This run uses the ASAP7 PDK with modified .lib files. The gates' delay, capacitance and power values were changed, so the results differ from those of the original ASAP7. The other PDK files (.lef, .gds, wire RC) are unchanged.

===== src/rtl/bp_pwm_pkg.sv =====
// rtl/bp_pwm_pkg.sv - register map offsets and CTRL field positions for bp_pwm_multi
package bp_pwm_pkg;

  localparam int CTRL_OFS    = 0;
  localparam int PERIOD_OFS  = 1;
  localparam int DUTY_OFS    = 2;
  localparam int CH_STRIDE   = 2;
  localparam int CTRL_EN_LSB = 0;
  localparam int CTRL_OS_LSB = 8;

  typedef enum logic [1:0] {
    REG_NONE,
    REG_CTRL,
    REG_PERIOD,
    REG_DUTY
  } reg_kind_e;

endpackage


===== src/rtl/bp_pwm_channel.sv =====
// rtl/bp_pwm_channel.sv - one PWM channel: counter, shadow/active swap, one-shot
module bp_pwm_channel #(
  parameter int CNT_WIDTH = 16
) (
  input  logic                 clk,
  input  logic                 rst,
  input  logic                 en_i,
  input  logic                 oneshot_i,
  input  logic                 per_we_i,
  input  logic                 duty_we_i,
  input  logic [CNT_WIDTH-1:0] wdata_i,
  output logic [CNT_WIDTH-1:0] per_sh_o,
  output logic [CNT_WIDTH-1:0] duty_sh_o,
  output logic                 pwm_o,
  output logic                 done_o,
  output logic                 clr_o
);

  logic [CNT_WIDTH-1:0] per_sh_q, duty_sh_q;
  logic [CNT_WIDTH-1:0] per_act_q, per_act_d;
  logic [CNT_WIDTH-1:0] duty_act_q, duty_act_d;
  logic [CNT_WIDTH-1:0] cnt_q, cnt_d;
  logic                 run_q, run_d;
  logic                 os_q, os_d;
  logic                 pwm_q, pwm_d;
  logic                 done_q, done_d;

  // run_q is separate from en_i so a finished one-shot can restart if the MCU re-enables it
  always_comb begin
    cnt_d      = cnt_q;
    per_act_d  = per_act_q;
    duty_act_d = duty_act_q;
    os_d       = os_q;
    run_d      = run_q;
    pwm_d      = pwm_q;
    done_d     = 1'b0;
    clr_o      = 1'b0;
    if (!en_i) begin
      run_d = 1'b0;
      cnt_d = '0;
      pwm_d = 1'b0;
    end else if (!run_q || cnt_q == per_act_q) begin
      if (run_q && os_q) begin
        run_d  = 1'b0;
        cnt_d  = '0;
        pwm_d  = 1'b0;
        done_d = 1'b1;
        clr_o  = 1'b1;
      end else begin
        run_d      = 1'b1;
        cnt_d      = '0;
        per_act_d  = per_sh_q;
        duty_act_d = duty_sh_q;
        os_d       = oneshot_i;
        pwm_d      = (duty_sh_q != '0);
      end
    end else begin
      cnt_d = cnt_q + CNT_WIDTH'(1);
      pwm_d = (cnt_d < duty_act_q);
    end
  end

  always_ff @(posedge clk or negedge rst) begin
    if (!rst) begin
      per_sh_q   <= '0;
      duty_sh_q  <= '0;
      per_act_q  <= '0;
      duty_act_q <= '0;
      cnt_q      <= '0;
      run_q      <= 1'b0;
      os_q       <= 1'b0;
      pwm_q      <= 1'b0;
      done_q     <= 1'b0;
    end else begin
      if (per_we_i)  per_sh_q  <= wdata_i;
      if (duty_we_i) duty_sh_q <= wdata_i;
      per_act_q  <= per_act_d;
      duty_act_q <= duty_act_d;
      cnt_q      <= cnt_d;
      run_q      <= run_d;
      os_q       <= os_d;
      pwm_q      <= pwm_d;
      done_q     <= done_d;
    end
  end

  assign per_sh_o  = per_sh_q;
  assign duty_sh_o = duty_sh_q;
  assign pwm_o     = pwm_q;
  assign done_o    = done_q;

endmodule


===== src/rtl/bp_pwm_multi.sv =====
// rtl/bp_pwm_multi.sv - multi-channel PWM on the MCU parallel bus: write sync, decode, CTRL, readback
module bp_pwm_multi
  import bp_pwm_pkg::*;
#(
  parameter int                   CHANNELS   = 4,
  parameter int                   CNT_WIDTH  = 16,
  parameter int                   DATA_WIDTH = 16,
  parameter int                   ADD_WIDTH  = 6,
  parameter logic [ADD_WIDTH-1:0] BASE_ADD   = 6'h05
) (
  input  logic                  clk,
  input  logic                  rst,
  input  logic                  mc_we_n,
  input  logic [ADD_WIDTH-1:0]  mc_add,
  input  logic [DATA_WIDTH-1:0] mc_data_in,
  output logic [DATA_WIDTH-1:0] rd_data,
  output logic [CHANNELS-1:0]   pwm_out,
  output logic [CHANNELS-1:0]   oneshot_done,
  output logic                  busy
);

  localparam int CH_W = (CHANNELS > 1) ? $clog2(CHANNELS) : 1;

  logic                 we_s1_q, we_s2_q, we_s3_q;
  logic                 wr_stb;
  logic [ADD_WIDTH-1:0] ofs;
  reg_kind_e            kind;
  logic [CH_W-1:0]      sel_ch;
  logic [CHANNELS-1:0]  en_q, en_d, os_q, os_d, clr;
  logic [CNT_WIDTH-1:0] per_sh  [CHANNELS];
  logic [CNT_WIDTH-1:0] duty_sh [CHANNELS];

  // mc_we_n is asynchronous; two flops resynchronise it, the third gives the falling-edge detect
  always_ff @(posedge clk or negedge rst) begin
    if (!rst) begin
      we_s1_q <= 1'b0;
      we_s2_q <= 1'b0;
      we_s3_q <= 1'b0;
    end else begin
      we_s1_q <= mc_we_n;
      we_s2_q <= we_s1_q;
      we_s3_q <= we_s2_q;
    end
  end

  assign wr_stb = we_s3_q & ~we_s2_q;

  always_comb begin
    ofs    = mc_add - BASE_ADD;
    kind   = REG_NONE;
    sel_ch = '0;
    if (mc_add >= BASE_ADD) begin
      if (ofs == ADD_WIDTH'(CTRL_OFS)) kind = REG_CTRL;
      for (int i = 0; i < CHANNELS; i++) begin
        if (ofs == ADD_WIDTH'(PERIOD_OFS + CH_STRIDE * i)) begin
          kind   = REG_PERIOD;
          sel_ch = CH_W'(i);
        end
        if (ofs == ADD_WIDTH'(DUTY_OFS + CH_STRIDE * i)) begin
          kind   = REG_DUTY;
          sel_ch = CH_W'(i);
        end
      end
    end
  end

  // an MCU write to CTRL overrides a one-shot self-clear landing on the same edge
  always_comb begin
    en_d = en_q & ~clr;
    os_d = os_q;
    if (wr_stb && kind == REG_CTRL) begin
      en_d = mc_data_in[CTRL_EN_LSB +: CHANNELS];
      os_d = mc_data_in[CTRL_OS_LSB +: CHANNELS];
    end
  end

  always_ff @(posedge clk or negedge rst) begin
    if (!rst) begin
      en_q <= '0;
      os_q <= '0;
    end else begin
      en_q <= en_d;
      os_q <= os_d;
    end
  end

  always_comb begin
    rd_data = '0;
    case (kind)
      REG_CTRL: begin
        rd_data[CTRL_EN_LSB +: CHANNELS] = en_q;
        rd_data[CTRL_OS_LSB +: CHANNELS] = os_q;
      end
      REG_PERIOD: rd_data = DATA_WIDTH'(per_sh[sel_ch]);
      REG_DUTY:   rd_data = DATA_WIDTH'(duty_sh[sel_ch]);
      default:    rd_data = '0;
    endcase
  end

  for (genvar g = 0; g < CHANNELS; g++) begin : g_ch
    bp_pwm_channel #(
      .CNT_WIDTH(CNT_WIDTH)
    ) u_ch (
      .clk       (clk),
      .rst       (rst),
      .en_i      (en_q[g]),
      .oneshot_i (os_q[g]),
      .per_we_i  (wr_stb && kind == REG_PERIOD && sel_ch == CH_W'(g)),
      .duty_we_i (wr_stb && kind == REG_DUTY && sel_ch == CH_W'(g)),
      .wdata_i   (mc_data_in[CNT_WIDTH-1:0]),
      .per_sh_o  (per_sh[g]),
      .duty_sh_o (duty_sh[g]),
      .pwm_o     (pwm_out[g]),
      .done_o    (oneshot_done[g]),
      .clr_o     (clr[g])
    );
  end

  assign busy = |en_q;

endmodule


===== config.mk =====
export PLATFORM = asap7
export DESIGN_NAME = bp_pwm_multi
export DESIGN_NICKNAME = d
export VERILOG_FILES = /design/src/rtl/bp_pwm_pkg.sv /design/src/rtl/bp_pwm_channel.sv /design/src/rtl/bp_pwm_multi.sv
export SDC_FILE = /design/constraint.sdc
export NUM_CORES = 1
export LEC_CHECK = 0
export BC_NLDM_LIB_FILES = /design/modified/asap7sc7p5t_AO_RVT_FF_nldm_211120.lib /design/modified/asap7sc7p5t_INVBUF_RVT_FF_nldm_220122.lib /design/modified/asap7sc7p5t_OA_RVT_FF_nldm_211120.lib /design/modified/asap7sc7p5t_SIMPLE_RVT_FF_nldm_211120.lib /design/modified/asap7sc7p5t_SEQ_RVT_FF_nldm_220123.lib
export BUFFER_PORTS_ARGS = -buffer_cell BUFx2_ASAP7_75t_R
export CAP_MARGIN = 15
export CORE_MARGIN = 1
export CORE_UTILIZATION = 30
export CORNER = BC
export CTS_CLUSTER_DIAMETER = 10
export DETAILED_ROUTE_END_ITERATION = 16
export PLACE_DENSITY = 0.58
export SYNTH_ARGS = -nofsm -noshare
export SYNTH_HDL_FRONTEND = slang
export SYNTH_HIERARCHICAL = 1
export SYNTH_MINIMUM_KEEP_SIZE = 0
export SYNTH_SLANG_ARGS = --single-unit

===== constraint.sdc =====
# times in ps, capacitances in fF
create_clock -name clk -period 450 [get_ports clk]
set_input_delay 22.5 -clock clk [delete_from_list [all_inputs] [get_ports clk]]
set_output_delay 22.5 -clock clk [all_outputs]
set_load 2 [all_outputs]

===== asap7_excerpts/config.mk =====
# Excerpt of asap7/config.mk
# The design's config.mk overrides what is set with ?=.
export DONT_USE_CELLS          = *x1p*_ASAP7* *xp*_ASAP7*
export DONT_USE_CELLS          += SDF* ICG*
export IO_PLACER_H             ?= M4
export IO_PLACER_V             ?= M5
export MIN_ROUTING_LAYER       ?= M2
export MIN_CLK_ROUTING_LAYER   ?= M4
export MAX_ROUTING_LAYER       ?= M7

===== asap7_excerpts/tech.lef =====
# Excerpt of asap7/lef/asap7_tech_1x_201209.lef
LAYER M2
  TYPE ROUTING ;
  DIRECTION HORIZONTAL ;
  WIDTH 0.018 ;
  PITCH 0.045 0.036 ;
END M2
LAYER M3
  TYPE ROUTING ;
  DIRECTION VERTICAL ;
  PITCH 0.036 ;
  WIDTH 0.018 ;
END M3
LAYER M4
  TYPE ROUTING ;
  DIRECTION HORIZONTAL ;
  PITCH 0.048 ;
  WIDTH 0.024 ;
END M4
LAYER M5
  TYPE ROUTING ;
  DIRECTION VERTICAL ;
  PITCH 0.048 ;
  WIDTH 0.024 ;
END M5
LAYER M6
  TYPE ROUTING ;
  DIRECTION HORIZONTAL ;
  PITCH 0.064 ;
  WIDTH 0.032 ;
END M6
LAYER M7
  TYPE ROUTING ;
  DIRECTION VERTICAL ;
  PITCH 0.064 ;
  WIDTH 0.032 ;
  TYPE ROUTING ;
  DIRECTION VERTICAL ;
END M7
# Excerpt of asap7/lef/asap7sc7p5t_28_R_1x_220121a.lef
SITE asap7sc7p5t
  CLASS CORE ;
  SIZE 0.054 BY 0.270 ;
END asap7sc7p5t

===== asap7_excerpts/setRC.tcl =====
# Excerpt of asap7/setRC.tcl
# kohm/um and fF/um, for estimates until the routed wires are extracted.
set_layer_rc -layer M2 -resistance 4.62311E-02 -capacitance 1.84542E-01
set_layer_rc -layer M3 -resistance 3.63251E-02 -capacitance 1.53955E-01
set_layer_rc -layer M4 -resistance 2.03083E-02 -capacitance 1.89434E-01
set_layer_rc -layer M5 -resistance 1.93005E-02 -capacitance 1.71593E-01
set_layer_rc -layer M6 -resistance 1.18619E-02 -capacitance 1.76146E-01
set_layer_rc -layer M7 -resistance 1.25311E-02 -capacitance 1.47030E-01
set_wire_rc -signal -resistance 3.23151E-02 -capacitance 1.73323E-01
set_wire_rc -clock -resistance 5.13971E-02 -capacitance 1.44549E-01

===== asap7_excerpts/modified/cells.lib =====
/* modified .lib: these are not the original PDK's values */
/* Excerpt of the modified library that the flow read. Cells: for some kinds of gate, the type with
   the most instances after synthesis of the first run. Some cells of the worst setup path after
   synthesis of the first run are included. Delay tables are given for some arcs of that path, cut
   to the rows and columns near its slews and loads. Where several tables fit an arc's edges, the
   slowest sets its delay; tables that set no delay on this path are left out. Further tables are
   examples, with their first few index points only. Units and nominal conditions, the same in each
   file, are given once. Other cells, attributes and tables are omitted. */
/* /design/modified/asap7sc7p5t_AO_RVT_FF_nldm_211120.lib (modified) */
library (asap7sc7p5t_AO_RVT_FF_nldm_211120) {
  delay_model : table_lookup;
  capacitive_load_unit (1,ff);
  leakage_power_unit : "1pW";
  time_unit : "1ps";
  voltage_unit : "1V";
  nom_voltage : 0.77;
  lu_table_template (delay_template_7x7_x1) {
    variable_1 : input_net_transition;
    variable_2 : total_output_net_capacitance;
  }
  cell (AO21x1_ASAP7_75t_R) {
    area : 0.08748;
    leakage_power () {
      value : 150.908;
    }
    pin (Y) {
      direction : output;
      function : "(A1 * A2) + (B)";
    }
    pin (A1) {
      direction : input;
      capacitance : 0.440206;
    }
    pin (A2) {
      direction : input;
      capacitance : 0.450263;
    }
    pin (B) {
      direction : input;
      capacitance : 0.450469;
    }
  }
  cell (AO221x1_ASAP7_75t_R) {
    area : 0.1458;
    pin (Y) {
      direction : output;
      function : "(A1 * A2) + (B1 * B2) + (C)";
      timing () {
        related_pin : "B1";
        timing_sense : positive_unate;
        timing_type : combinational;
        when : "(A1 * !A2 * B2 * !C)";
        cell_fall (delay_template_7x7_x1) {
          index_1 ("20, 40");
          index_2 ("0.72, 1.44, 2.88");
          values ( \
            "37.4623, 41.5911, 48.5091", \
            "44.7934, 48.9958, 56.1486" \
          );
        }
      }
    }
    pin (A1) {
      direction : input;
      capacitance : 0.372323;
    }
    pin (A2) {
      direction : input;
      capacitance : 0.348051;
    }
    pin (B1) {
      direction : input;
      capacitance : 0.405009;
    }
    pin (B2) {
      direction : input;
      capacitance : 0.381686;
    }
    pin (C) {
      direction : input;
      capacitance : 0.379433;
    }
  }
}
/* /design/modified/asap7sc7p5t_INVBUF_RVT_FF_nldm_220122.lib (modified) */
library (asap7sc7p5t_INVBUF_RVT_FF_nldm_211120) {
  lu_table_template (delay_template_7x7_x1) {
    variable_1 : input_net_transition;
    variable_2 : total_output_net_capacitance;
  }
  power_lut_template (power_template_7x7_x1) {
    variable_1 : input_transition_time;
    variable_2 : total_output_net_capacitance;
  }
  cell (BUFx2_ASAP7_75t_R) {
    area : 0.0729;
    leakage_power () {
      value : 133.947;
    }
    pin (Y) {
      direction : output;
      function : "A";
      internal_power () {
        related_pin : "A";
        rise_power (power_template_7x7_x1) {
          index_1 ("5, 10, 20");
          index_2 ("1.44, 2.88, 5.76");
          values ( \
            "0.25685, 0.268571, 0.281012", \
            "0.249162, 0.259368, 0.271212", \
            "0.242634, 0.249765, 0.256109" \
          );
        }
      }
    }
    pin (A) {
      direction : input;
      capacitance : 0.438552;
    }
  }
  cell (BUFx3_ASAP7_75t_R) {
    area : 0.08748;
    pin (Y) {
      direction : output;
      function : "A";
      timing () {
        related_pin : "A";
        timing_sense : positive_unate;
        timing_type : combinational;
        cell_fall (delay_template_7x7_x1) {
          index_1 ("10, 20");
          index_2 ("1.44, 2.88");
          values ( \
            "14.2029, 15.8628", \
            "17.3797, 19.0357" \
          );
        }
      }
    }
    pin (A) {
      direction : input;
      capacitance : 0.52707;
    }
  }
  cell (INVx1_ASAP7_75t_R) {
    area : 0.04374;
    leakage_power () {
      value : 49.9028;
    }
    pin (Y) {
      direction : output;
      function : "!A";
      timing () {
        related_pin : "A";
        timing_sense : negative_unate;
        timing_type : combinational;
        cell_rise (delay_template_7x7_x1) {
          index_1 ("5, 10");
          index_2 ("0.72, 1.44, 2.88");
          values ( \
            "4.37585, 6.03971, 9.29781", \
            "5.62111, 7.45655, 10.7" \
          );
        }
      }
    }
    pin (A) {
      direction : input;
      capacitance : 0.587996;
    }
  }
}
/* /design/modified/asap7sc7p5t_OA_RVT_FF_nldm_211120.lib (modified) */
library (asap7sc7p5t_OA_RVT_FF_nldm_211120) {
  lu_table_template (delay_template_7x7_x1) {
    variable_1 : input_net_transition;
    variable_2 : total_output_net_capacitance;
  }
  power_lut_template (power_template_7x7_x1) {
    variable_1 : input_transition_time;
    variable_2 : total_output_net_capacitance;
  }
  cell (OA21x2_ASAP7_75t_R) {
    area : 0.10206;
    leakage_power () {
      value : 216.659;
    }
    pin (Y) {
      direction : output;
      function : "(A1 * B) + (A2 * B)";
      timing () {
        related_pin : "B";
        timing_sense : positive_unate;
        timing_type : combinational;
        when : "(A1 * !A2)";
        cell_rise (delay_template_7x7_x1) {
          index_1 ("10, 20");
          index_2 ("1.44, 2.88, 5.76");
          values ( \
            "18.5098, 21.263, 25.9924", \
            "20.4461, 23.1955, 27.9286" \
          );
        }
      }
      internal_power () {
        related_pin : "B";
        when : "(!A1 * A2)";
        rise_power (power_template_7x7_x1) {
          index_1 ("5, 10");
          index_2 ("1.44, 2.88");
          values ( \
            "0.260898, 0.272972", \
            "0.253809, 0.265081" \
          );
        }
      }
    }
    pin (A1) {
      direction : input;
      capacitance : 0.401932;
    }
    pin (A2) {
      direction : input;
      capacitance : 0.421519;
    }
    pin (B) {
      direction : input;
      capacitance : 0.413609;
    }
  }
}
/* /design/modified/asap7sc7p5t_SIMPLE_RVT_FF_nldm_211120.lib (modified) */
library (asap7sc7p5t_SIMPLE_RVT_FF_nldm_250407) {
  lu_table_template (delay_template_7x7) {
    variable_1 : input_net_transition;
    variable_2 : total_output_net_capacitance;
  }
  cell (AND2x2_ASAP7_75t_R) {
    area : 0.08748;
    cell_leakage_power : 122.462;
    leakage_power () {
      value : 122.462;
    }
    pin (Y) {
      direction : output;
      function : "(A * B)";
    }
    pin (A) {
      direction : input;
      capacitance : 0.390214;
    }
    pin (B) {
      direction : input;
      capacitance : 0.398138;
    }
  }
  cell (AND4x1_ASAP7_75t_R) {
    area : 0.10206;
    pin (Y) {
      direction : output;
      function : "(A * B * C * D)";
      timing () {
        related_pin : "B";
        timing_sense : positive_unate;
        timing_type : combinational;
        cell_rise (delay_template_7x7) {
          index_1 ("5, 10, 20");
          index_2 ("0.72, 1.44");
          values ( \
            "21.5552, 24.622", \
            "22.523, 25.582", \
            "24.6098, 27.6623" \
          );
        }
      }
    }
    pin (A) {
      direction : input;
      capacitance : 0.453737;
    }
    pin (B) {
      direction : input;
      capacitance : 0.423563;
    }
    pin (C) {
      direction : input;
      capacitance : 0.422357;
    }
    pin (D) {
      direction : input;
      capacitance : 0.434739;
    }
  }
  cell (MAJx2_ASAP7_75t_R) {
    area : 0.13122;
    cell_leakage_power : 222.403;
    leakage_power () {
      value : 222.403;
    }
    pin (Y) {
      direction : output;
      function : "(A * B) + (A * C) + (B * C)";
      timing () {
        related_pin : "A";
        timing_sense : positive_unate;
        timing_type : combinational;
        cell_rise (delay_template_7x7) {
          index_1 ("5, 10, 20");
          index_2 ("1.44, 2.88");
          values ( \
            "18.0855, 20.8835", \
            "19.6573, 22.451", \
            "22.7666, 25.552" \
          );
        }
      }
    }
    pin (A) {
      direction : input;
      capacitance : 0.600681;
    }
    pin (B) {
      direction : input;
      capacitance : 1.13814;
    }
    pin (C) {
      direction : input;
      capacitance : 0.980125;
    }
  }
  cell (NAND2x1_ASAP7_75t_R) {
    area : 0.08748;
    cell_leakage_power : 139.474;
    leakage_power () {
      value : 139.474;
    }
    pin (Y) {
      direction : output;
      function : "(!A) + (!B)";
      timing () {
        related_pin : "A";
        timing_sense : negative_unate;
        timing_type : combinational;
        cell_rise (delay_template_7x7) {
          index_1 ("5, 10");
          index_2 ("0.72, 1.44, 2.88");
          values ( \
            "6.7468, 8.48876, 11.8749", \
            "8.17276, 9.92513, 13.3343" \
          );
        }
      }
    }
    pin (A) {
      direction : input;
      capacitance : 0.712127;
    }
    pin (B) {
      direction : input;
      capacitance : 0.713163;
    }
  }
  cell (NOR2x1_ASAP7_75t_R) {
    area : 0.08748;
    cell_leakage_power : 83.4887;
    leakage_power () {
      value : 83.4887;
    }
    pin (Y) {
      direction : output;
      function : "(!A * !B)";
      timing () {
        related_pin : "A";
        timing_sense : negative_unate;
        timing_type : combinational;
        cell_rise (delay_template_7x7) {
          index_1 ("5, 10");
          index_2 ("0.72, 1.44");
          values ( \
            "11.189, 14.3042", \
            "13.1988, 16.4134" \
          );
        }
      }
    }
    pin (A) {
      direction : input;
      capacitance : 0.751714;
    }
    pin (B) {
      direction : input;
      capacitance : 0.761891;
    }
  }
  cell (OR3x1_ASAP7_75t_R) {
    area : 0.08748;
    cell_leakage_power : 141.245;
    leakage_power () {
      value : 141.245;
    }
    pin (Y) {
      direction : output;
      function : "(A) + (B) + (C)";
    }
    pin (A) {
      direction : input;
      capacitance : 0.581789;
    }
    pin (B) {
      direction : input;
      capacitance : 0.545736;
    }
    pin (C) {
      direction : input;
      capacitance : 0.575179;
    }
  }
  cell (OR5x1_ASAP7_75t_R) {
    area : 0.11664;
    pin (Y) {
      direction : output;
      function : "(A) + (B) + (C) + (D) + (E)";
      timing () {
        related_pin : "E";
        timing_sense : positive_unate;
        timing_type : combinational;
        cell_fall (delay_template_7x7) {
          index_1 ("40, 80, 160");
          index_2 ("2.88, 5.76, 11.52");
          values ( \
            "56.0966, 66.8235, 85.3971", \
            "60.21, 71.0896, 89.8899", \
            "65.9878, 77.2165, 96.3104" \
          );
        }
      }
    }
    pin (A) {
      direction : input;
      capacitance : 0.504933;
    }
    pin (B) {
      direction : input;
      capacitance : 0.465005;
    }
    pin (C) {
      direction : input;
      capacitance : 0.463222;
    }
    pin (D) {
      direction : input;
      capacitance : 0.463583;
    }
    pin (E) {
      direction : input;
      capacitance : 0.499868;
    }
  }
  cell (TIEHIx1_ASAP7_75t_R) {
    area : 0.04374;
    cell_leakage_power : 1.08971;
    leakage_power () {
      value : 1.08971;
    }
    pin (H) {
      direction : output;
      function : "1";
    }
  }
  cell (XNOR2x2_ASAP7_75t_R) {
    area : 0.16038;
    cell_leakage_power : 384.369;
    leakage_power () {
      value : 384.369;
    }
    pin (Y) {
      direction : output;
      function : "(A * B) + (!A * !B)";
    }
    pin (A) {
      direction : input;
      capacitance : 0.725101;
    }
    pin (B) {
      direction : input;
      capacitance : 0.679608;
    }
  }
  cell (XOR2x2_ASAP7_75t_R) {
    area : 0.16038;
    pin (Y) {
      direction : output;
      function : "(A * !B) + (!A * B)";
      timing () {
        related_pin : "B";
        timing_sense : non_unate;
        timing_type : combinational;
        cell_rise (delay_template_7x7) {
          index_1 ("5, 10, 20");
          index_2 ("1.44, 2.88");
          values ( \
            "38.0101, 42.1992", \
            "40.6274, 44.8285", \
            "45.3637, 49.5611" \
          );
        }
      }
    }
    pin (A) {
      direction : input;
      capacitance : 0.667203;
    }
    pin (B) {
      direction : input;
      capacitance : 0.724766;
    }
  }
}
/* /design/modified/asap7sc7p5t_SEQ_RVT_FF_nldm_220123.lib (modified) */
library (asap7sc7p5t_SEQ_RVT_FF_nldm_220123) {
  lu_table_template (delay_template_7x7) {
    variable_1 : input_net_transition;
    variable_2 : total_output_net_capacitance;
  }
  power_lut_template (passive_power_template_7x1) {
    variable_1 : input_transition_time;
  }
  cell (DFFASRHQNx1_ASAP7_75t_R) {
    area : 0.37908;
    leakage_power () {
      value : 287.913;
    }
    pin (QN) {
      direction : output;
      function : "IQN";
      timing () {
        related_pin : "CLK";
        timing_sense : non_unate;
        timing_type : rising_edge;
        cell_fall (delay_template_7x7) {
          index_1 ("5, 10");
          index_2 ("2.88, 5.76");
          values ( \
            "75.2781, 90.7877", \
            "77.7541, 93.2591" \
          );
        }
      }
    }
    pin (CLK) {
      direction : input;
      capacitance : 0.412585;
      internal_power () {
        when : "(!D * !RESETN * !SETN * !QN)";
        rise_power (passive_power_template_7x1) {
          index_1 ("5, 10");
          values ( \
            "0.391365, 0.385702" \
          );
        }
      }
    }
    pin (D) {
      direction : input;
      capacitance : 0.511212;
    }
    pin (RESETN) {
      direction : input;
      capacitance : 0.658385;
    }
    pin (SETN) {
      direction : input;
      capacitance : 0.954857;
    }
    ff (IQN,IQNN) {
      clear : "!SETN";
      clocked_on : "CLK";
      next_state : "!D";
      preset : "!RESETN";
    }
  }
}

The following results are with the modified .lib, not the original.
; Word level (Yosys, flattened, before mapping)
; Index checks and enable logic that the tools add are counted.
[totals]
ff_bits = 347
out_inout_bits = 25
word_cells = 189
[classes]
add_sub_neg = 5
order_cmp = 6
n_eq_ne = 22
muxes = 72
bitwise_logic = 9
reduce_logical = 34
[op_table]
columns = op, count
row1 = two-way mux 16 bit, 12
row2 = adder 16 x 1 -> 16 bit (second input constant), 4
row3 = binary-select mux 16 bit (select 2 bit), 2
row4 = == test 16 bit, 4
row5 = < comparator 16 bit, 4
row6 = nonzero test 16 bit, 4
row7 = two-way mux 1 bit, 38
row8 = two-way mux 2 bit, 15
row9 = == test 6 x 3 -> 1 bit (second input constant), 4
row10 = case mux 4 bit (3 select lines), 2
row11 = case mux 4 bit (2 select lines), 2
row12 = logical AND 1 bit, 15
row13 = == test 6 x 2 -> 1 bit (second input constant), 2
row14 = AND reduction 3 bit, 4
row15 = == test 2 bit (second input constant), 4
row16 = inequality test 2 x 1 -> 1 bit (second input constant), 4
row17 = == test 6 x 1 -> 1 bit (second input constant), 1
row18 = == test 6 x 4 -> 1 bit (second input constant), 1
row19 = greater-or-equal comparator 6 x 3 -> 1 bit (second input constant), 1
row20 = zero test 6 bit, 1
row21 = subtractor 6 x 3 -> 6 bit (second input constant), 1
row22 = NOT 1 bit, 5
row23 = bitwise AND 4 bit, 1
row24 = == test 2 x 1 -> 1 bit (second input constant), 2
row25 = 9 further kinds, 15

; Logic depth before layout (Yosys ltp)
; Gate-level depths: netlist of the first run.
[logic_depth]
word_depth = 15
ltp_mapped = 12

; Modules after synthesis
; Netlist of the first run, hierarchy kept.
[by_module_without_submodules]
columns = module, n_inst, cells_each, area_per_inst_um2, seq_area_each_um2
row1 = bp_pwm_channel, 4, 440, 64.866, 31.843
row2 = bp_pwm_multi, 1, 314, 32.455, 4.170

; Least setup slack after synthesis of the first run
; Ideal clock, no wire load.
[synth_path]
path_type = register to register
from = reg g_ch[0].u_ch.cnt_q[3]
to = reg g_ch[0].u_ch.pwm_q
setup_ps = 7.8
arrival_ps = 366.0
required_ps = 442.2
setup_slack_ps = 76.2
stages_incl_launch_ff = 10
path_cell_list = DFFASRHQNx1 OR5x1 OR3x1 XOR2x2 XOR2x2 OA21x2 AND4x1 AOI221x1 AO221x1 BUFx3
[synth_via]
elab_chain_len = 4
elab_cells_between_ends = 6
cone_classes = add/sub: 1 / order compare: 1 / eq/ne: 1 / mux: 2 / reduce/logical: 1
[synth_rtl]
columns = item, line
row1 = from (decl), bp_pwm_channel.sv:22  ; logic [CNT_WIDTH-1:0] cnt_q, cnt_d;
row2 = from (signal assigned), bp_pwm_channel.sv:79  ; cnt_q <= cnt_d;
row3 = adder 16 x 1 -> 16 bit or == test 16 bit (tied branches), "bp_pwm_channel.sv:58, bp_pwm_channel.sv:42"
row4 = < comparator 16 bit or logical OR 1 bit (tied branches), "bp_pwm_channel.sv:59, bp_pwm_channel.sv:42"
row5 = two-way mux 1 bit (*), bp_pwm_channel.sv:42  ; end else if (!run_q || cnt_q == per_act_q) begin
row6 = two-way mux 1 bit (*), bp_pwm_channel.sv:38  ; if (!en_i) begin
row7 = named net g_ch[0].u_ch.pwm_d, bp_pwm_channel.sv:25  ; logic pwm_q, pwm_d;
row8 = to (signal assigned), bp_pwm_channel.sv:82  ; pwm_q <= pwm_d;
row9 = to (decl), bp_pwm_channel.sv:25
; Mark *: on every way through the listed nets, which the timed path passes. The rest lies on a longest branch.
; A chain may end at the register's enable or synchronous reset.

; Worst setup path after layout of the first run
[layout_path]
from = reg g_ch[0].u_ch.cnt_q[0]
to = reg g_ch[0].u_ch.pwm_q
[layout_via]
elab_chain_len = 4
elab_cells_between_ends = 6
cone_classes = add/sub: 1 / order compare: 1 / eq/ne: 1 / mux: 2 / reduce/logical: 1
[layout_rtl]
columns = item, line
row1 = adder 16 x 1 -> 16 bit or == test 16 bit (tied branches), "bp_pwm_channel.sv:58, bp_pwm_channel.sv:42"
row2 = < comparator 16 bit or logical OR 1 bit (tied branches), "bp_pwm_channel.sv:59, bp_pwm_channel.sv:42"
row3 = two-way mux 1 bit (*), bp_pwm_channel.sv:42
row4 = two-way mux 1 bit (*), bp_pwm_channel.sv:38
; Mark *: on every way between the ends. The rest lies on a longest branch, timed or not.

; Use of the excerpt's cells after synthesis of the first run
[synth_cell_usage]
columns = lib_cell, count, total_area_um2
row1 = DFFASRHQNx1, 347, 131.541
row2 = BUFx2, 242, 17.642
row3 = INVx1, 187, 8.179
row4 = OA21x2, 186, 18.983
row5 = AO21x1, 172, 15.047
row6 = NAND2x1, 156, 13.647
row7 = NOR2x1, 147, 12.860
row8 = AND2x2, 90, 7.873
row9 = XNOR2x2, 77, 12.349
row10 = OR3x1, 56, 4.899
row11 = AND4x1, 49, 5.001
row12 = XOR2x2, 40, 6.415
row13 = BUFx3, 16, 1.400
row14 = AO221x1, 12, 1.750
row15 = MAJx2, 8, 1.050
row16 = OR5x1, 5, 0.583
row17 = TIEHIx1, 5, 0.219
row18 = types not in the excerpt (24), 279, 32.484
row19 = all cells, 2074, 291.921

; Slew, load and delay along the worst setup path after synthesis of the first run
; Ideal clock, no wire load.
[synth_launch]
path_type = register to register
launch_clk_at_ps = 0.0
[synth_arcs]
columns = lib_cell, arc, edges, input_transition_ps, load_cap_fF, cell_delay_ps, t_out_ps
row1 = DFFASRHQNx1, CLK -> QN, rise -> fall, 0.0, 3.67, 77.1, 77.1
row2 = OR5x1, E -> Y, fall -> fall, 49.2, 2.93, 57.2, 134.3
row3 = OR3x1, B -> Y, fall -> fall, 29.2, 1.55, 34.0, 168.3
row4 = XOR2x2, B -> Y, fall -> rise, 16.4, 2.25, 46.0, 214.3
row5 = XOR2x2, B -> Y, rise -> rise, 18.7, 0.41, 41.8, 256.1
row6 = OA21x2, B -> Y, rise -> rise, 10.2, 0.85, 17.4, 273.5
row7 = AND4x1, B -> Y, rise -> rise, 7.6, 0.66, 21.8, 295.3
row8 = AOI221x1, B2 -> Y, rise -> fall, 10.9, 0.41, 16.0, 311.3
row9 = AO221x1, B1 -> Y, fall -> fall, 31.4, 0.53, 40.5, 351.8
row10 = BUFx3, A -> Y, fall -> fall, 13.2, 0.51, 14.2, 366.0
[synth_path_end]
arrival_ps = 366.0
required_ps = 442.2
setup_slack_ps = 76.2

The following results are with the modified .lib, not the original.
==> impl_metrics.ini, run 1 <==
[die]
initial_core_util_pct = 30.2
die_h_um = 33.2
dieArea_um2 = 1100
std_cell_rows = 115
dieWidth_um = 33.2
coreArea_um2 = 967
io_pins = 50

[place]
dpl.cell_count = 2509
io_buffers = 49
place_hpwl_um = 4970
pre_cts_ws_ps = 59.5
place_congestion = 0.617
placed_area_um2 = 301

[synth]
syn_avg_cell_area_um2 = 0.141
seq_area_frac_synth_pct = 45.1
syn_inst = 2074
postSynth.asyncResetShare_pct = 100
ys.flop_type = DFFASRHQNx1
synth_most_common_cell = DFFASRHQNx1
synth_top_cells_by_count = 347 x DFFASRHQNx1, 242 x BUFx2, 187 x INVx1
synth_top_cell_area_share_pct = 45.1
synthesis.area_um2 = 292
yosys.area.top_type = DFFASRHQNx1
yosysUniqueCellTypes = 41
synthTopCellsByArea = DFFASRHQNx1 45%, OA21x2 6.5%, BUFx2 6.0%
yosysWarnings = 36
ys_ff_latch = 347

[setup_path]
cp_slowest_cell = DFFASRHQNx1
critPathMaxStageDelay_ps = 86
cp_data_arrival_time_ps = 457
startpoint_type = flip-flop
path_max_fanout = 11
crit_path_end_kind = flip-flop
crit_type = flip-flop to flip-flop
crit_family = simple AND/OR/NAND/NOR gates
crit_required_ps = 509
crit_buf_inv = 0
path_cells = OR3x1 > OR3x1 > XOR2x2 > XOR2x2 > OA21x2 > AND4x1 > AOI221x1 > AO221x1

[drt]
dr.first_iter.drc_count = 624
wl_per_cell_um = 2.71
route.vias.total = 19600
ant_nets = 0
drtPass1Iterations = 4
post-route-drc-count = 0
wirelength_um = 7070
via_per_inst = 7.53

[final_layout]
postLayoutCellArea_um2 = 315
drive_above_1_share_pct = 29.4
final_util_pct = 32.6
finalNetCount = 2326
layoutNonFillerInstCount = 2607
syn_to_final_growth_pct = 7.88
n_antenna_cell = 0

[timing]
max_slew_margin_pct = 9.31
final_hold_viol_count = 0
fmax_mhz = 2510
setup_viol = 0
whs_ps = 2.62
worstMarginPinSlew_ps = 290
final_max_slew_viol_count = 0
fin_crit_ps = 398
rsz0062_at_grt = false
tns_ps = 0
skew_ps = 6.71
timing.final.ws_setup_ps = 52.0
timing.final.crit_share_pct = 88.4

[grt]
busiest_layer = M2
grt_usage_pct = 7.47
use_m3_pct = 15.6
grt_max_degree = 133
grt_util_m4_pct = 1.41
grt_pass1_vias = 16900
grt_pass1_wl_um = 10300
grt_util_m2_pct = 18.3
grt_overflow = 0

[clocking]
postCtsSetupBuffers = 0
cts_buffers = 24
htree_levels = 1
postCtsHoldBufs = 54
cts_root_buf = BUFx8
path_clk_slew_ps = 12
clock_latency_ps = 70
clk_path_buf_depth = 3
clock-sinks = 347
cts_tree = built

[status]
status = finished clean

[hold_path]
min_path_type = input pin to flip-flop

[power_and_ir_drop]
p_leak_nw = 301
p_per_area_nw_per_um2 = 11700
total_power_mw = 3.69
peakVddDrop_mv = 3.85

[flow_run]
drv_cap = 0
[sequential cells by signal (all words and copies together) (netlist names)]
register,flops
g_ch.u_ch/cnt_q,64
g_ch.u_ch/duty_act_q,64
g_ch.u_ch/duty_sh_o,64
g_ch.u_ch/per_act_q,64
g_ch.u_ch/per_sh_o,64
en_q,4
g_ch.u_ch/done_o,4
g_ch.u_ch/os_q,4
g_ch.u_ch/pwm_o,4
g_ch.u_ch/run_q,4
os_q,4
we_s1_q,1
we_s2_q,1
we_s3_q,1
[final cells by class]
type	count	area [µm²]
fill	4367	653
multi-input combinational	1267	132
sequential	347	132
tie	347	15.2
timing repair buffer	126	10.1
clock buffer	36	9.24
tap	288	8.40
inverter	188	8.25
clock inverter	8	0.656
[placed cells by master (no fill, tap or decap), types with 5 or more instances in the layout]
cell	synthesis	routed
NOR2x1	147	147
OAI21x1	16	16
BUFx6f	9	8
AND4x1	49	49
OA21x2	186	186
AO22x1	16	16
AND5x1	13	13
TIEHIx1	5	347
OA22x2	8	8
OR3x1	56	56
OR4x2	5	5
NAND2x1	156	156
AO32x1	24	24
MAJx2	8	8
XOR2x2	40	40
AND2x2	90	90
BUFx3	16	16
OR4x1	9	9
BUFx16f	0	22
OR3x2	8	8
AO221x1	12	12
OA211x2	24	24
XNOR2x2	77	77
AOI21x1	8	8
AO21x1	172	172
DFFASRHQNx1	347	347
BUFx2	242	107
OR5x1	5	5
AND3x1	53	53
AO222x2	8	8
OR2x2	44	44
INVx1	187	187
[per-layer routing]
metal / routed length, µm / part of all wire (%)
M4: 683 / 9.7
M7: 0 / 0
M3: 3540 / 50
M5: 137 / 1.9
M2: 2710 / 38
M6: 3 / 0.042
[worst reg2reg max path, delay by kind of cell, from the launching register on]
family	cells	stage delay, ps
flip-flops	1	86
AND/OR/NAND/NOR	3	129
XOR/XNOR	2	94
AO/OA/AOI/OAI	3	80
[cells by family after synthesis]
group | synth area share, %
xor gates and xnor gates | 6.49
DFF | 45.1
other | 0.0749
adders and majority gates | 0.360
buffers and inverters | 9.80
AOI/OAI and AO/OA | 18.2
and+or+nand+nor | 20.0
[worst paths after layout]
path,startpoint,endpoint,slack [ps],cells past startpoint
max,g_ch[0].u_ch/cnt_q[0],g_ch[0].u_ch/pwm_o,52,8
max reg2reg,g_ch[0].u_ch/cnt_q[0],g_ch[0].u_ch/pwm_o,52,8
min reg2reg,we_s1_q,we_s2_q,46,1
min in group asynchronous,rst,g_ch[2].u_ch/per_act_q[6],4,6
max in group asynchronous,rst,g_ch[3].u_ch/pwm_o,320,7
min,mc_data_in[3],g_ch[2].u_ch/per_sh_o[3],3,4
[power by group]
| part | switching [mW] | internal (mW) | leakage, nW |
|---|---|---|---|
| Combinational | 0.448 | 0.563 | 223 |
| Clock | 0.385 | 0.653 | 14.7 |
| Sequential | 0.165 | 1.47 | 63.8 |
No activity file was read; power rests on OpenSTA's default activity.
==> run 2, diff against run 1 <==
--- a/config.mk
+++ b/config.mk
@@ -11,9 +11,11 @@
 export CORE_MARGIN = 1
 export CORE_UTILIZATION = 30
 export CORNER = BC
+export CTS_BUF_LIST = BUFx8_ASAP7_75t_R BUFx16f_ASAP7_75t_R
 export CTS_CLUSTER_DIAMETER = 10
 export DETAILED_ROUTE_END_ITERATION = 16
 export PLACE_DENSITY = 0.58
+export SKIP_CTS_REPAIR_TIMING = 1
 export SYNTH_ARGS = -nofsm -noshare
 export SYNTH_HDL_FRONTEND = slang
 export SYNTH_HIERARCHICAL = 1
The following results are with the modified .lib, not the original.
==> run 2 against run 1 <==
Compared with the run above:
- the run now ends with max-slew violations unresolved
- largest cell class unchanged
- register-to-register slack about the same
- non-clock buffer count increased by 3
- fmax about the same
- largest power group unchanged
- sequential share of layout area about the same
==> impl_metrics.ini, run 2 (synthesized netlist as in run 1, its figures left out) <==
[power_and_ir_drop]
swShare_pct = 27.2
p_int_mw = 2.67
p_per_area_nw_per_um2 = 11600
peakVddDrop_mv = 3.72
pwr-share-seq_pct = 44.7
p_leak_nw = 301
p_sw_mw = 0.998
combPwrFrac_pct = 27.6
pwr-share-clk_pct = 27.7

[clocking]
cts_tree = built
clk_path_buf_depth = 3
clock_latency_ps = 71
clock-sinks = 347
path_clk_slew_ps = 11
cts_root_buf = BUFx8
cts_buffers = 24
htree_levels = 1

[final_layout]
layout_common_cells = 347 x DFFASRHQNx1, 347 x TIEHIx1, 193 x INVx1
syn_to_final_growth_pct = 7.88
n_antenna_cell = 0
finalNetCount = 2329
drive_above_1_share_pct = 29.2

[hold_path]
worstHoldEndpoint = g_ch[0].u_ch/per_sh_o[0]
min_path_type = input pin to flip-flop
whs_path_depth = 3
min-delay-start = mc_data_in[0]

[die]
initial_core_util_pct = 30.2
dieArea_um2 = 1100
std_cell_rows = 115
coreArea_um2 = 967
dieWidth_um = 33.2
die_h_um = 33.2
io_pins = 50

[drt]
dr.first_iter.drc_count = 598
wirelength_um = 7120
drtPass1Iterations = 4
route.vias.total = 19500
via_per_inst = 7.47
wl_per_cell_um = 2.73
ant_nets = 0
post-route-drc-count = 0

[timing]
fin_crit_ps = 398
setup_viol = 0
final_hold_viol_count = 0
max_slew_margin_pct = -14.6
timing.final.crit_share_pct = 88.4
worstMarginPinSlew_ps = 367
fmax_mhz = 2510
final_max_slew_viol_count = 34
rsz0062_at_grt = false
whs_ps = 3.69
tns_ps = 0
skew_ps = 6.90

[setup_path]
startpoint_type = flip-flop
crit_required_ps = 510
crit_type = flip-flop to flip-flop
r2r_cells = 8
cp_data_arrival_time_ps = 458
path_max_fanout = 11
crit_path_end_kind = flip-flop
reg2reg_slack_ps = 52
rr_startpoint = g_ch[0].u_ch/cnt_q[0]
r2r_end = g_ch[0].u_ch/pwm_o

[place]
place_hpwl_um = 4970
place_congestion = 0.617
io_buffers = 49

[flow_run]
drv_cap = 0

[grt]
grt_max_degree = 137
grt_pass1_wl_um = 9980
grt_overflow = 0
grt_pass1_vias = 16600
grt_usage_pct = 7.20

[status]
status = finished, violations left
violations = max-slew violations
[run 2: cell count changes in the layout (fill, tap and decap cells not counted)]
cell     delta
INVx1       +6
BUFx4f      -3
BUFx16f     +2
BUFx2       -3
BUFx24      -2
BUFx8       +3
[run 2: area by class of cell]
class | count | area, µm²
tie cells | 347 | 15.2
repair buffers | 129 | 10.3
clock inverters | 14 | 0.919
fillers | 4359 | 653
multi-input cells | 1267 | 132
clock buffers | 30 | 8.75
inverters | 188 | 8.25
well taps | 288 | 8.40
flip-flops and latches | 347 | 132
[run 2: through the flow]
step	std cells	instance area [µm²]	setup WS (ps)	total power, mW	util (%)
after floorplan	2416	307	76.2	2.65	-
after global placement	2509	301	65.5	2.64	31.1
after detailed placement	2509	301	59.5	2.65	31.1
after CTS	2553	311	55.2	3.65	32.1
after global routing	2610	315	42.6	3.77	32.6
final	2610	315	52.1	3.66	32.6
[run 2: routing by layer]
layer  global-route usage, %  up-vias  routed length (µm)
M7                         0        -                   0
M6                         0        0                   1
M5                      1.10        2                 141
M4                      1.55      124                 716
M3                      14.8     1190                3580
M2                      17.6    11300                2670
M1                         -     6876                   -
[run 2: worst max path at each step]
stage | start | to | slack [ps] | cells past startpoint
6_report | g_ch[0].u_ch/cnt_q[0] | g_ch[0].u_ch/pwm_o | 52 | 8
3_3_place_gp | g_ch[2].u_ch/cnt_q[0] | g_ch[2].u_ch/pwm_o | 65 | 8
4_1_cts | g_ch[0].u_ch/cnt_q[0] | g_ch[0].u_ch/pwm_o | 55 | 8
3_5_place_dp | g_ch[2].u_ch/cnt_q[0] | g_ch[2].u_ch/pwm_o | 60 | 8
5_1_grt | g_ch[0].u_ch/cnt_q[0] | g_ch[0].u_ch/pwm_o | 43 | 8
2_1_floorplan | g_ch[0].u_ch/cnt_q[3] | g_ch[0].u_ch/pwm_o | 76 | 9
[run 2: worst max-delay path, stage by stage (launching register included)]
cell and delay, ps:
DFFASRHQNx1 86, OR3x1 61, OR3x1 42, XOR2x2 50
XOR2x2 44, OA21x2 18, AND4x1 22, AOI221x1 18
AO221x1 43
[run 2: power by group through the flow]
stage | registers, mW | logic, mW | clock network [mW]
6_report | 1.64 | 1.01 | 1.01
5_1_grt | 1.65 | 1.06 | 1.06
4_1_cts | 1.64 | 0.994 | 1.02
3_5_place_dp | 1.66 | 0.990 | 0
3_3_place_gp | 1.66 | 0.981 | 0
2_1_floorplan | 1.61 | 1.04 | 0
==> run 3, diff against run 2 <==
==> constraint.sdc (replaced) <==
# times in ps, capacitances in fF
create_clock -name clk -period 440 [get_ports clk]
set_input_delay 22 -clock clk [delete_from_list [all_inputs] [get_ports clk]]
set_output_delay 22 -clock clk [all_outputs]
set_load 2 [all_outputs]
The following results are with the modified .lib, not the original.
==> run 3 against run 2 <==
Compared with the run above:
- the flow now finishes without violations
- combinational power up 4%
- worst setup slack lost 6.5 ps
- wire length decreased by 0.15%
- die area is the same
- clock power is 12% higher
- largest power group unchanged
- core utilization grew 0.22 points
- cell count grew 0.19%
- total power is 5.2% higher
- largest cell class unchanged
==> impl_metrics.ini, run 3 (synthesized netlist as in run 1, its figures left out) <==
[final_layout]
finalNetCount = 2332
seq_area_um2 = 132
layout_common_cells = 347 x DFFASRHQNx1, 347 x TIEHIx1, 189 x INVx1
multi_input_area_um2 = 132
n_antenna_cell = 0
syn_to_final_growth_pct = 8.59
drive_above_1_share_pct = 29.5
postLayoutCellArea_um2 = 317
fillers = 4356
layoutNonFillerInstCount = 2615

[timing]
setup_viol = 0
fmax_mhz = 2540
final_max_slew_viol_count = 0
rsz0062_at_grt = false
skew_ps = 7.94
timing.final.crit_share_pct = 89.6
fin_crit_ps = 394
final_hold_viol_count = 0
max_slew_margin_pct = 18.8
worstMarginPinSlew_ps = 260
tns_ps = 0

[power_and_ir_drop]
p_per_area_nw_per_um2 = 12200
p_leak_nw = 303
peakVddDrop_mv = 3.86

[clocking]
htree_levels = 1
cts_root_buf = BUFx8
clock-sinks = 347
path_clk_slew_ps = 11
cts_buffers = 26
clk_path_buf_depth = 3
clock_latency_ps = 72
cts_tree = built

[grt]
grt_pass1_vias = 16700
grt_max_degree = 107
grt_util_m4_pct = 1.32
grt_util_m2_pct = 17.8
busiest_layer = M2
grt_pass1_wl_um = 10100
grt_overflow = 0
use_m3_pct = 15.0
grt_usage_pct = 7.25

[setup_path]
reg2reg_slack_ps = 46
critPathMaxStageDelay_ps = 85
cpMostUsedCell = AO221x1
path_max_fanout = 11
crit_required_ps = 486
crit_cells = 8
r2r_end = g_ch[3].u_ch/pwm_o
cp-endpoint = g_ch[3].u_ch/pwm_o
r2r_cells = 8
crit_type = flip-flop to flip-flop
path_cells = OR3x1 > OR4x1 > XOR2x2 > OA211x2 > AO221x1 > AO21x1 > AOI221x1 > AO221x1
crit_family = compound AO/OA/AOI/OAI gates
cp_slowest_cell = DFFASRHQNx1
startpoint_type = flip-flop
cp_data_arrival_time_ps = 440
crit_path_end_kind = flip-flop
crit_buf_inv = 0
rr_startpoint = g_ch[3].u_ch/cnt_q[0]
crit_start = g_ch[3].u_ch/cnt_q[0]

[drt]
post-route-drc-count = 0
wirelength_um = 7110
ant_nets = 0
drtPass1Iterations = 4
wl_per_cell_um = 2.72
via_per_inst = 7.38
dr.first_iter.drc_count = 551
route.vias.total = 19300

[place]
place_hpwl_um = 5010
placed_area_um2 = 301
io_buffers = 49
place_congestion = 0.604
dpl.cell_count = 2510

[die]
dieWidth_um = 33.2
initial_core_util_pct = 30.2
die_h_um = 33.2
std_cell_rows = 115
dieArea_um2 = 1100
coreArea_um2 = 967
io_pins = 50

[flow_run]
drv_cap = 0

[hold_path]
min_path_type = input pin to flip-flop

[status]
status = finished clean
==> run 3: worst min-delay path: stages <==
cell,delay (ps)
BUFx2,10
BUFx2,12
BUFx2,17
AO21x1,28
==> run 3: worst min-delay path by stage <==
stage	cells past startpoint	slack, ps	endpoint	from
floorplan	0	-5	en_q[0]	rst
global placement	1	15	g_ch[1].u_ch/cnt_q[7]	rst
detailed placement	1	16	g_ch[1].u_ch/cnt_q[5]	rst
CTS	1	-66	g_ch[1].u_ch/cnt_q[5]	rst
global route	4	0.9	g_ch[2].u_ch/per_sh_o[3]	mc_data_in[3]
finish	4	3	g_ch[2].u_ch/per_sh_o[3]	mc_data_in[3]
==> run 3: layout make-up <==
class,instances,area share (%)
multi-input combinational,1267,41.5
inverter,188,2.60
tie,347,4.79
timing repair buffer,130,3.27
tap,288,2.65
clock buffer,30,2.90
clock inverter,18,0.796
sequential,347,41.5
==> run 3: per-layer routing <==
metal / routed length, µm / part of all wire [%] / vias to the layer above
M7: 3 / 0.042 / -
M6: 0 / 0 / 2
M5: 129 / 1.8 / 2
M4: 647 / 9.1 / 100
M3: 3600 / 51 / 1025
M2: 2720 / 38 / 11300
M1: - / - / 6884
==> run 3: per-stage QoR <==
| step | utilization, % | hold WS [ps] | worst slack (ps) | total power [mW] |
|---|---|---|---|---|
| 5_1_grt | 32.8 | 0.889 | 33.2 | 3.96 |
| 3_3_place_gp | 31.1 | 15.2 | 55.8 | 2.71 |
| 2_1_floorplan | - | -5.21 | 66.2 | 2.71 |
| 3_5_place_dp | 31.1 | 16.0 | 50.9 | 2.72 |
| 6_report | 32.8 | 2.77 | 45.7 | 3.85 |
| 4_1_cts | 32.3 | -65.7 | 46.2 | 3.84 |
==> run 3: report_power, final <==
group | switching (mW) | total (mW) | internal (mW)
sequential | 0.167 | 1.67 | 1.51
clock | 0.441 | 1.13 | 0.692
combinational | 0.464 | 1.05 | 0.584
